<file path="config.mk">
export PLATFORM = ihp-sg13g2
export DESIGN_NAME = dm_arbiter
export DESIGN_NICKNAME = d
export VERILOG_FILES = /design/src/rtl/dm_arbiter.sv
export SDC_FILE = /design/constraint.sdc
export NUM_CORES = 1
export LEC_CHECK = 0
export ABC_AREA = 1
export BUFFER_PORTS_ARGS = -buffer_cell sg13g2_buf_4
export CAP_MARGIN = 20
export CORE_MARGIN = 30
export CORE_UTILIZATION = 46
export DETAILED_ROUTE_END_ITERATION = 12
export HOLD_SLACK_MARGIN = 0.06
export PLACE_DENSITY = 0.87
export SLEW_MARGIN = 10
export SYNTH_ARGS = -nofsm -noshare
export SYNTH_HDL_FRONTEND = slang
export SYNTH_SLANG_ARGS = --single-unit
</file>
<file path="constraint.sdc">
create_clock -name clk -period 2.13 [get_ports clk]
set_clock_uncertainty 0.15 [all_clocks]
set_input_delay 0.426 -clock clk [delete_from_list [all_inputs] [get_ports clk]]
set_output_delay 0.426 -clock clk [all_outputs]
set_load 0.02 [all_outputs]
</file>
<file path="src/rtl/dm_arbiter.sv">
// Two-requester (core/host) data-memory arbiter with 1-cycle read return and
// registered write data. Define DM_ARB_STARVE_EN to enable the host starvation override.
module dm_arbiter #(
   parameter int DMA_SIZE   = 3,
   parameter int DMD_SIZE   = 16,
   parameter int STARVE_MAX = 4
) (
   input  logic                clk,
   input  logic                reset,
   input  logic                core_req,
   input  logic                core_wrb,
   input  logic [DMA_SIZE-1:0] core_add,
   input  logic [DMD_SIZE-1:0] core_wdt,
   input  logic                host_req,
   input  logic                host_wrb,
   input  logic [DMA_SIZE-1:0] host_add,
   input  logic [DMD_SIZE-1:0] host_wdt,
   output logic                core_gnt,
   output logic                host_gnt,
   output logic                core_rvalid,
   output logic                host_rvalid,
   output logic [DMD_SIZE-1:0] rdata,
   output logic                ps_dm_cslt,
   output logic                ps_dm_wrb,
   output logic [DMA_SIZE-1:0] dg_dm_add,
   output logic [DMD_SIZE-1:0] bc_dt,
   input  logic [DMD_SIZE-1:0] dm_bc_dt
);

   typedef enum logic [2:0] {IDLE, CORE_RD, CORE_WR, HOST_RD, HOST_WR} owner_t;

   owner_t state, state_nx;
   logic   armed;
   logic   force_host;

   // Grants stay off until the first clock edge after reset release.
   always_ff @(posedge clk or negedge reset)
      if (!reset) armed <= 1'b0;
      else        armed <= 1'b1;

`ifdef DM_ARB_STARVE_EN
   localparam int CW = $clog2(STARVE_MAX + 1);
   logic [CW-1:0] starve_cnt;

   assign force_host = host_req && (starve_cnt == CW'(STARVE_MAX));

   always_ff @(posedge clk or negedge reset)
      if (!reset)                              starve_cnt <= '0;
      else if (!host_req || host_gnt)          starve_cnt <= '0;
      else if (starve_cnt != CW'(STARVE_MAX))  starve_cnt <= starve_cnt + 1'b1;
`else
   assign force_host = 1'b0;
`endif

   assign core_gnt = armed & core_req & ~force_host;
   assign host_gnt = armed & host_req & (~core_req | force_host);

   always_comb begin
      ps_dm_cslt = 1'b0;
      ps_dm_wrb  = 1'b0;
      dg_dm_add  = '0;
      if (core_gnt) begin
         ps_dm_cslt = 1'b1;
         ps_dm_wrb  = core_wrb;
         dg_dm_add  = core_add;
      end else if (host_gnt) begin
         ps_dm_cslt = 1'b1;
         ps_dm_wrb  = host_wrb;
         dg_dm_add  = host_add;
      end
   end

   // Memory commits the write one cycle after select, so data lags the grant.
   always_ff @(posedge clk or negedge reset)
      if (!reset)                    bc_dt <= '0;
      else if (core_gnt && core_wrb) bc_dt <= core_wdt;
      else if (host_gnt && host_wrb) bc_dt <= host_wdt;

   always_ff @(posedge clk or negedge reset)
      if (!reset) state <= IDLE;
      else        state <= state_nx;

   always_comb begin
      state_nx = IDLE;
      if (core_gnt)      state_nx = core_wrb ? CORE_WR : CORE_RD;
      else if (host_gnt) state_nx = host_wrb ? HOST_WR : HOST_RD;
   end

   assign core_rvalid = (state == CORE_RD);
   assign host_rvalid = (state == HOST_RD);
   assign rdata       = (core_rvalid | host_rvalid) ? dm_bc_dt : '0;

endmodule
</file>
==> results of run 1 <==
kinds of logic after synthesis:
kind of cell	after synthesis	share of synthesized area
compound gates	4	0.0163
buf+inv	15	0.0537
flops	20	0.440
other cells	1	0.00326
simple gates	128	0.487
through the flow:
stage	instance area [um^2]	cells	hold WS, ns
3_3_place_gp	3710	275	0.139
6_report	3760	280	0.164
4_1_cts	3760	280	0.164
2_1_floorplan	2230	168	0.190
5_1_grt	3760	280	0.180
3_5_place_dp	3710	275	0.147
synthesized netlist by cell type, drive strengths merged:
cell type  count  area, um^2
buf            9        85.3
o21ai          4        36.3
inv            6        34.5
nor2b         19         180
dfrbpq        20         980
nand2         89         726
nand2b         2        18.1
tiehi          1        7.26
nand3         17         154
nor2           1        7.26
layout by cell type (no fill, tap or decap), types with 2 or more instances in the layout:
cell	synthesis	layout
buf_1	6	16
nand3_1	17	17
buf_4	0	100
o21ai_1	4	4
buf_2	2	5
nor2b_1	17	17
nand2b_1	2	2
nor2b_2	2	2
dfrbpq_1	20	20
inv_1	5	5
nand2_1	67	67
nand2_2	22	22
registers in the layout, indices dropped and copies added (netlist names):
name	count
state	3
bc_dt	16
armed	1
layer usage:
metal	track usage	up-vias	routed length (um)
Metal2	0.163	568	4350
Metal1	-	753	-
Metal3	0.0890	8	3150
Metal5	0	-	0
Metal4	0	0	21
area by class of cell:
class / count / area (um^2)
Clock buffer: 5 / 45.4
Timing Repair Buffer: 116 / 1570
Tie cell: 1 / 7.26
Inverter: 6 / 34.5
Sequential cell: 20 / 980
Multi-Input combinational cell: 132 / 1120
Fill cell: 243 / 947
power groups by stage:
stage / clock (uW) / sequential (uW) / combinational, uW
2_1_floorplan: 0 / 631 / 92.5
3_3_place_gp: 0 / 604 / 295
3_5_place_dp: 0 / 605 / 299
4_1_cts: 125 / 598 / 301
5_1_grt: 136 / 601 / 318
6_report: 122 / 597 / 295
worst max-delay path by stage:
| stage | end | cells after the start |
|---|---|---|
| floorplan | ps_dm_wrb | 5 |
| global placement | bc_dt[12] | 9 |
| detailed placement | ps_dm_wrb | 6 |
| CTS | rdata[11] | 5 |
| global route | rdata[11] | 5 |
| finish | rdata[11] | 5 |
worst register-to-register path: cells and delay by family (launching register included):
family        cells  stage delay [ns]
flops             1             0.22
buf+inv           3             0.49
simple gates      5             0.35
==> run summary, run 1 <==
Post-route clock period utilization: 0.754
Worst Path Buf+Inv: 3
First-pass GRT wire length: 10.4 mm
Power Total: 1010 uW
GRT Util Overall: 0.0608
Fin util: 0.799
Net Sw Power: 228 uW
Syn-to-layout area delta: 68.6%
RSZ-0062 raised after global routing: no
Critical Path Start Type: register
Yosys warns: 1
Vias in the first global route: 1352
# H-tree levels: 2
Drt first-iter violations: 70
Comb pwr share: 0.291
Gpl congestion: 0.622
PD cells: 270 nW/um^2
Fmax: 0.622 GHz
DR pass1 iterations: 4
CP cell instances: nand2b_1 > buf_1 > buf_1 > nor2b_1 > buf_4
Number of port buffers: 100
Leakage: 0.0876 uW
Setup violations, final: 0
Setup slack after layout: 0.523 ns
Cts bufs inserted: 5
Seq cells post-synth: 20
Die height: 130 um
Final ANT Viol Nets: 0
Tmin final: 1.61 ns
Mean Syn Cell Area: 13.3 um^2
Worst reg2reg setup slack: 0.82 ns
Antenna Cells: 0
Tap cell count: 0
Syn Nets: 228
Sequential power share: 0.589
Post-synthesis sequential area ratio: 0.440
Clk sinks: 20
Layout cell share with drive strength beyond 1: 0.464
Final net count: 342
Hold path depth: 2
# DRC: 0
Status: complete, no violations
WL per Instance: 26.8 um
WHS Endpoint: bc_dt[11]
Synth cell types: 15
Critical Path AT: 1.03 ns
Via/cell ratio: 4.75
Die area: 16800 um^2
Switching portion of total power: 0.225
Critical path's slowest cell: dfrbpq_1
Row cnt: 18
Clock insertion delay at the later pin of the skew report: 0.19 ns
Die width: 130 um
Slowest cell delay on critical path: 0.18 ns
CTS Root Cell: buf_2
Maximum VDD drop: 4080 uV
Clk pwr share: 0.120
Relative slew slack: 0.921
Cts hold-fix bufs: 0
CTS clk-pin slew, worst paths: 0.06 ns
CP startpoint: state[2]
Setup repair bufs after CTS: 0
Crit Path Class: reg -> out
Initial core utilization: 0.474
Cell repeated most along the worst path: buf_1
CTS tree: built
Min-Delay Path Class: reg -> reg
FF-to-FF End: bc_dt[12]
Vias post-DR: 1329
Max-fanout violation count: 0
Gate Count Post-Synth: 168
Antenna violations before repair: 0
Pins Over Slew Limit: 0
Max Cap Viol: 0
Detail Placement HPWL: 6.85 mm
IO Count: 101
Remaining Overflow, GRT: 0
CP required: 1.55 ns
Synth Cell Area: 2230 um^2
Internal power: 786 uW
Least-Margin Pin Slew: 0.199 ns
PostCTS Resize Cnt: 0
R2r startpoint: armed
CTS Buffer Depth: 2
Core ar.: 4700 um^2
DRT Wirelength: 7.52 mm
Worst Reg-to-Reg Cells: 8
Hold_sp: bc_dt[11]
Place WS: 0.534 ns
Final setup TNS: 0 ns
CP top delay family: buffers and inverters
Largest net degree at the start of global routing: 9
Final hold vios: 0
Critical Path Fanout Max: 8
Endpoint class of the critical path: output pin
Note: power is estimated with default switching activity, not from simulation.
==> run 2, diff against run 1 <==
ABC_AREA = 0   (was 1)
CORE_UTILIZATION = 41   (was 46)
PLACE_DENSITY = 0.81   (was 0.87)
clock period = 1.6 ns   (was 2.13 ns; I/O delays follow)
==> run summary, run 2 <==
Maximum VDD drop: 8750 uV
Most frequent cells in the layout: 105 x buf_4, 25 x mux2_1, 20 x dfrbpq_1
Number of port buffers: 100
Tap cell count: 0
IO Count: 101
Max Cap Viol: 0
Multi-input gate area: 929 um^2
Max-fanout violation count: 0
Slowest cell delay on critical path: 0.23 ns
Top post-synthesis cells by count: 25 x mux2_1, 20 x dfrbpq_1, 19 x and2_1
Final setup TNS: 0 ns
Final std cells w/o fill: 209
Clock insertion delay at the later pin of the skew report: 0.18 ns
Critical Path AT: 0.93 ns
Placed insts: 204
Critical path's slowest cell: nand3b_1
Syn-to-layout area delta: 75.7%
CTS Root Cell: buf_4
CTS clk-pin slew, worst paths: 0.04 ns
Most frequent cell after synthesis: mux2_1
Final ANT Viol Nets: 0
Cts bufs inserted: 5
Final net count: 271
Detail Placement HPWL: 6.59 mm
Biggest register: bc_dt
Gate Count Post-Synth: 100
Die area: 16900 um^2
Crit Path Class: reg -> out
CTS tree: built
Largest register FFs: 16
Critical Path Fanout Max: 6
Synth cell types: 17
Antenna Cells: 0
Pins Over Slew Limit: 0
Relative slew slack: 0.905
Endpoint class of the critical path: output pin
Syn Nets: 160
CP cell instances: nand3b_1 > o21ai_1 > buf_4
Mean Syn Cell Area: 20.2 um^2
Vias in the first global route: 1154
PD cells: 406 nW/um^2
Antenna violations before repair: 0
Initial core utilization: 0.426
Min-Delay Path Class: in -> reg
# H-tree levels: 2
Gpl congestion: 0.627
CP required: 1.13 ns
Hold WS: 0.151 ns
First-pass GRT wire length: 9.88 mm
Cts hold-fix bufs: 0
Layout cell share with drive strength beyond 1: 0.555
Seq cells post-synth: 20
Area share of the largest cell type after synthesis: 0.486
Cell taking the most area after synthesis: dfrbpq_1
Remaining Overflow, GRT: 0
Core ar.: 4740 um^2
Least-Margin Pin Slew: 0.239 ns
DR pass1 iterations: 4
Synth area leaders: dfrbpq_1 49%, mux2_1 23%, and2_1 8.6%
Largest net degree at the start of global routing: 9
Post-route clock period utilization: 0.876
Leakage: 0.113 uW
Post-synthesis sequential area ratio: 0.486
DRT Wirelength: 7.15 mm
Setup repair bufs after CTS: 0
Ys flop type: dfrbpq_1
Die height: 130 um
Via/cell ratio: 4.99
Row cnt: 18
Commonest non-fill, non-tap cell in the layout: buf_4
WL per Instance: 34.2 um
Clk sinks: 20
GRT Util Overall: 0.0568
Yosys warns: 1
Register area: 980 um^2
Vias post-DR: 1043
Die width: 130 um
Setup violations, final: 0
PostCTS Resize Cnt: 0
Fin util: 0.748
Tmin final: 1.40 ns
Largest registers: bc_dt (16), state (3), armed (1)
Fillers: 213
Drt first-iter violations: 26
CTS Buffer Depth: 2
RSZ-0062 raised after global routing: no
Final hold vios: 0
Fmax: 0.713 GHz
Synth Cell Area: 2020 um^2
# DRC: 0
Critical Path Start Type: register
Status: complete, no violations
run 2: layout make-up:
type,instances,share of cell area
Clock buffer,5,0.0205
Inverter,6,0.00922
Multi-Input combinational cell,68,0.262
Sequential cell,20,0.277
Tie cell,1,0.00205
Timing Repair Buffer,109,0.429
run 2: final timing paths:
path                          start  slack [ns]  cells past startpoint           end
max in group asynchronous     reset        0.81                      2      state[0]
hold / removal             host_wrb        0.15                      2      state[2]
min in group asynchronous     reset        0.20                      1      bc_dt[1]
setup reg to reg              armed        0.45                      5      bc_dt[3]
setup / recovery              armed        0.20                      3  dg_dm_add[2]
hold reg to reg            bc_dt[8]        0.17                      1      bc_dt[8]
run 2: metrics by stage:
| stage | cell area [um^2] | power (uW) | setup WS, ns |
|---|---|---|---|
| 6_report | 3540 | 1440 | 0.198 |
| 5_1_grt | 3540 | 1490 | 0.146 |
| 4_1_cts | 3540 | 1450 | 0.188 |
| 3_5_place_dp | 3470 | 1240 | 0.216 |
| 3_3_place_gp | 3470 | 1230 | 0.259 |
| 2_1_floorplan | 2020 | 984 | 0.355 |
run 2: cells by family after synthesis:
group | share of synthesized area
and+or+nand+nor | 0.132
muxes | 0.294
buffers and inverters | 0.0495
DFF | 0.486
AOI/OAI and AO/OA | 0.0342
other | 0.00360
run 2: metal layers:
layer / global-route usage / up-vias / wire (um)
Metal5: 0 / - / 0
Metal4: 0 / 0 / 30
Metal3: 0.107 / 10 / 3750
Metal2: 0.121 / 462 / 3370
Metal1: - / 571 / -
run 2: power breakdown:
part / internal [uW] / switching [uW]
Combinational: 251 / 162
Sequential: 782 / 31.8
Clock: 115 / 98.1
run 2: critical path, delay by kind of cell, from the launching register on:
family                 cells  cell delay [ns]
and+or+nand+nor            1             0.23
DFF                        1             0.22
AOI/OAI and AO/OA          1             0.16
buffers and inverters      1             0.14
==> run 3, diff against run 2 <==
CELL_PAD_IN_SITES_DETAIL_PLACEMENT = 1   (was default)
CELL_PAD_IN_SITES_GLOBAL_PLACEMENT = 1   (was default)
CORE_UTILIZATION = 30   (was 41)
PLACE_DENSITY = default   (was 0.81)
PLACE_DENSITY_LB_ADDON = 0.1   (was default)
==> run summary, run 3 (same netlist as run 2, synthesis figures left out) <==
Core ar.: 6480 um^2
Via/cell ratio: 4.93
Cts hold-fix bufs: 0
Leakage: 0.197 uW
GRT Util Overall: 0.0496
Status: complete, no violations
Power Total: 1440 uW
Hold path depth: 2
Internal power: 1150 uW
Setup repair bufs after CTS: 0
Post-route clock period utilization: 0.881
Worst Reg-to-Reg Cells: 5
Setup violations, final: 0
Setup slack after layout: 0.190 ns
Final setup TNS: 0 ns
Critical Path Start Type: register
Antenna Cells: 0
Clock insertion delay at the later pin of the skew report: 0.18 ns
CP startpoint: armed
CTS clk-pin slew, worst paths: 0.04 ns
Place WS: 0.201 ns
Largest registers: bc_dt (16), state (3), armed (1)
Die width: 142 um
DRT Wirelength: 7.38 mm
Largest net degree at the start of global routing: 9
PostCTS Resize Cnt: 0
CTS Root Cell: buf_4
Remaining Overflow, GRT: 0
Vias post-DR: 1030
Clk sinks: 20
CTS tree: built
First-pass GRT wire length: 10.3 mm
Min-Delay Path Class: in -> reg
Drt first-iter violations: 33
Number of port buffers: 100
Layout cell share with drive strength beyond 1: 0.550
Max-fanout violation count: 0
WL per Instance: 35.3 um
CTS Buffer Depth: 2
RSZ-0062 raised after global routing: no
Clk pwr share: 0.149
Sequential power share: 0.566
Largest register FFs: 16
DR pass1 iterations: 4
Biggest register: bc_dt
Die height: 142 um
Die area: 20200 um^2
Comb pwr share: 0.284
Tmin final: 1.41 ns
Switching portion of total power: 0.201
R2r startpoint: armed
Fillers: 436
Final ANT Viol Nets: 0
Max Cap Viol: 0
CP required: 1.13 ns
Tap cell count: 0
# DRC: 0
Final net count: 271
Fmax: 0.709 GHz
Cts bufs inserted: 5
Critical Path Fanout Max: 6
Least-Margin Pin Slew: 0.229 ns
Row cnt: 21
Endpoint class of the critical path: output pin
Final hold vios: 0
Crit Path Class: reg -> out
Antenna violations before repair: 0
Pins Over Slew Limit: 0
PD cells: 405 nW/um^2
Fin util: 0.546
Most frequent cells in the layout: 105 x buf_4, 25 x mux2_1, 20 x dfrbpq_1
Detail Placement HPWL: 6.81 mm
Commonest non-fill, non-tap cell in the layout: buf_4
Maximum VDD drop: 2230 uV
IO Count: 101
Vias in the first global route: 1231
Critical Path AT: 0.94 ns
Relative slew slack: 0.909
# H-tree levels: 2
Gpl congestion: 0.588
Syn-to-layout area delta: 75.6%
Hold_sp: host_wrb
Initial core utilization: 0.311
Net Sw Power: 288 uW
## run 3: critical path, stage by stage, from the launching register on
cell      delay [ns]
dfrbpq_1        0.22
nand3b_1        0.24
o21ai_1         0.16
buf_4           0.15
## run 3: routing by layer
metal	GRT usage	wire length (um)
Metal2	0.132	4300
Metal3	0.0732	3080
Metal4	0	0
Metal5	0	0
## run 3: worst paths after layout
check | to | slack (ns)
worst max-delay path | dg_dm_add[1] | 0.19
worst min-delay path | state[2] | 0.15
worst max register to register | bc_dt[12] | 0.43
worst min register to register | bc_dt[8] | 0.17
max in group asynchronous | bc_dt[2] | 0.82
min in group asynchronous | armed | 0.19
## run 3: stage by stage
step	instance area (um^2)	hold slack [ns]	instances
final	3540	0.148	209
after floorplan	2020	0.211	100
after global routing	3540	0.145	209
after global placement	3470	0.162	204
after CTS	3540	0.142	209
after detailed placement	3470	0.162	204
## run 3: final cells by class
class / count / area, um^2 / area share
Inverter: 6 / 32.7 / 0.00923
Sequential cell: 20 / 980 / 0.277
Multi-Input combinational cell: 68 / 929 / 0.262
Timing Repair Buffer: 109 / 1520 / 0.429
Clock buffer: 5 / 72.6 / 0.0205
Tie cell: 1 / 7.26 / 0.00205
## run 3: power by group through the flow
stage	clock [uW]	sequential, uW	combinational (uW)
detailed placement	0	819	419
global placement	0	821	411
global route	237	819	439
CTS	225	814	420
finish	214	812	408
floorplan	0	860	124
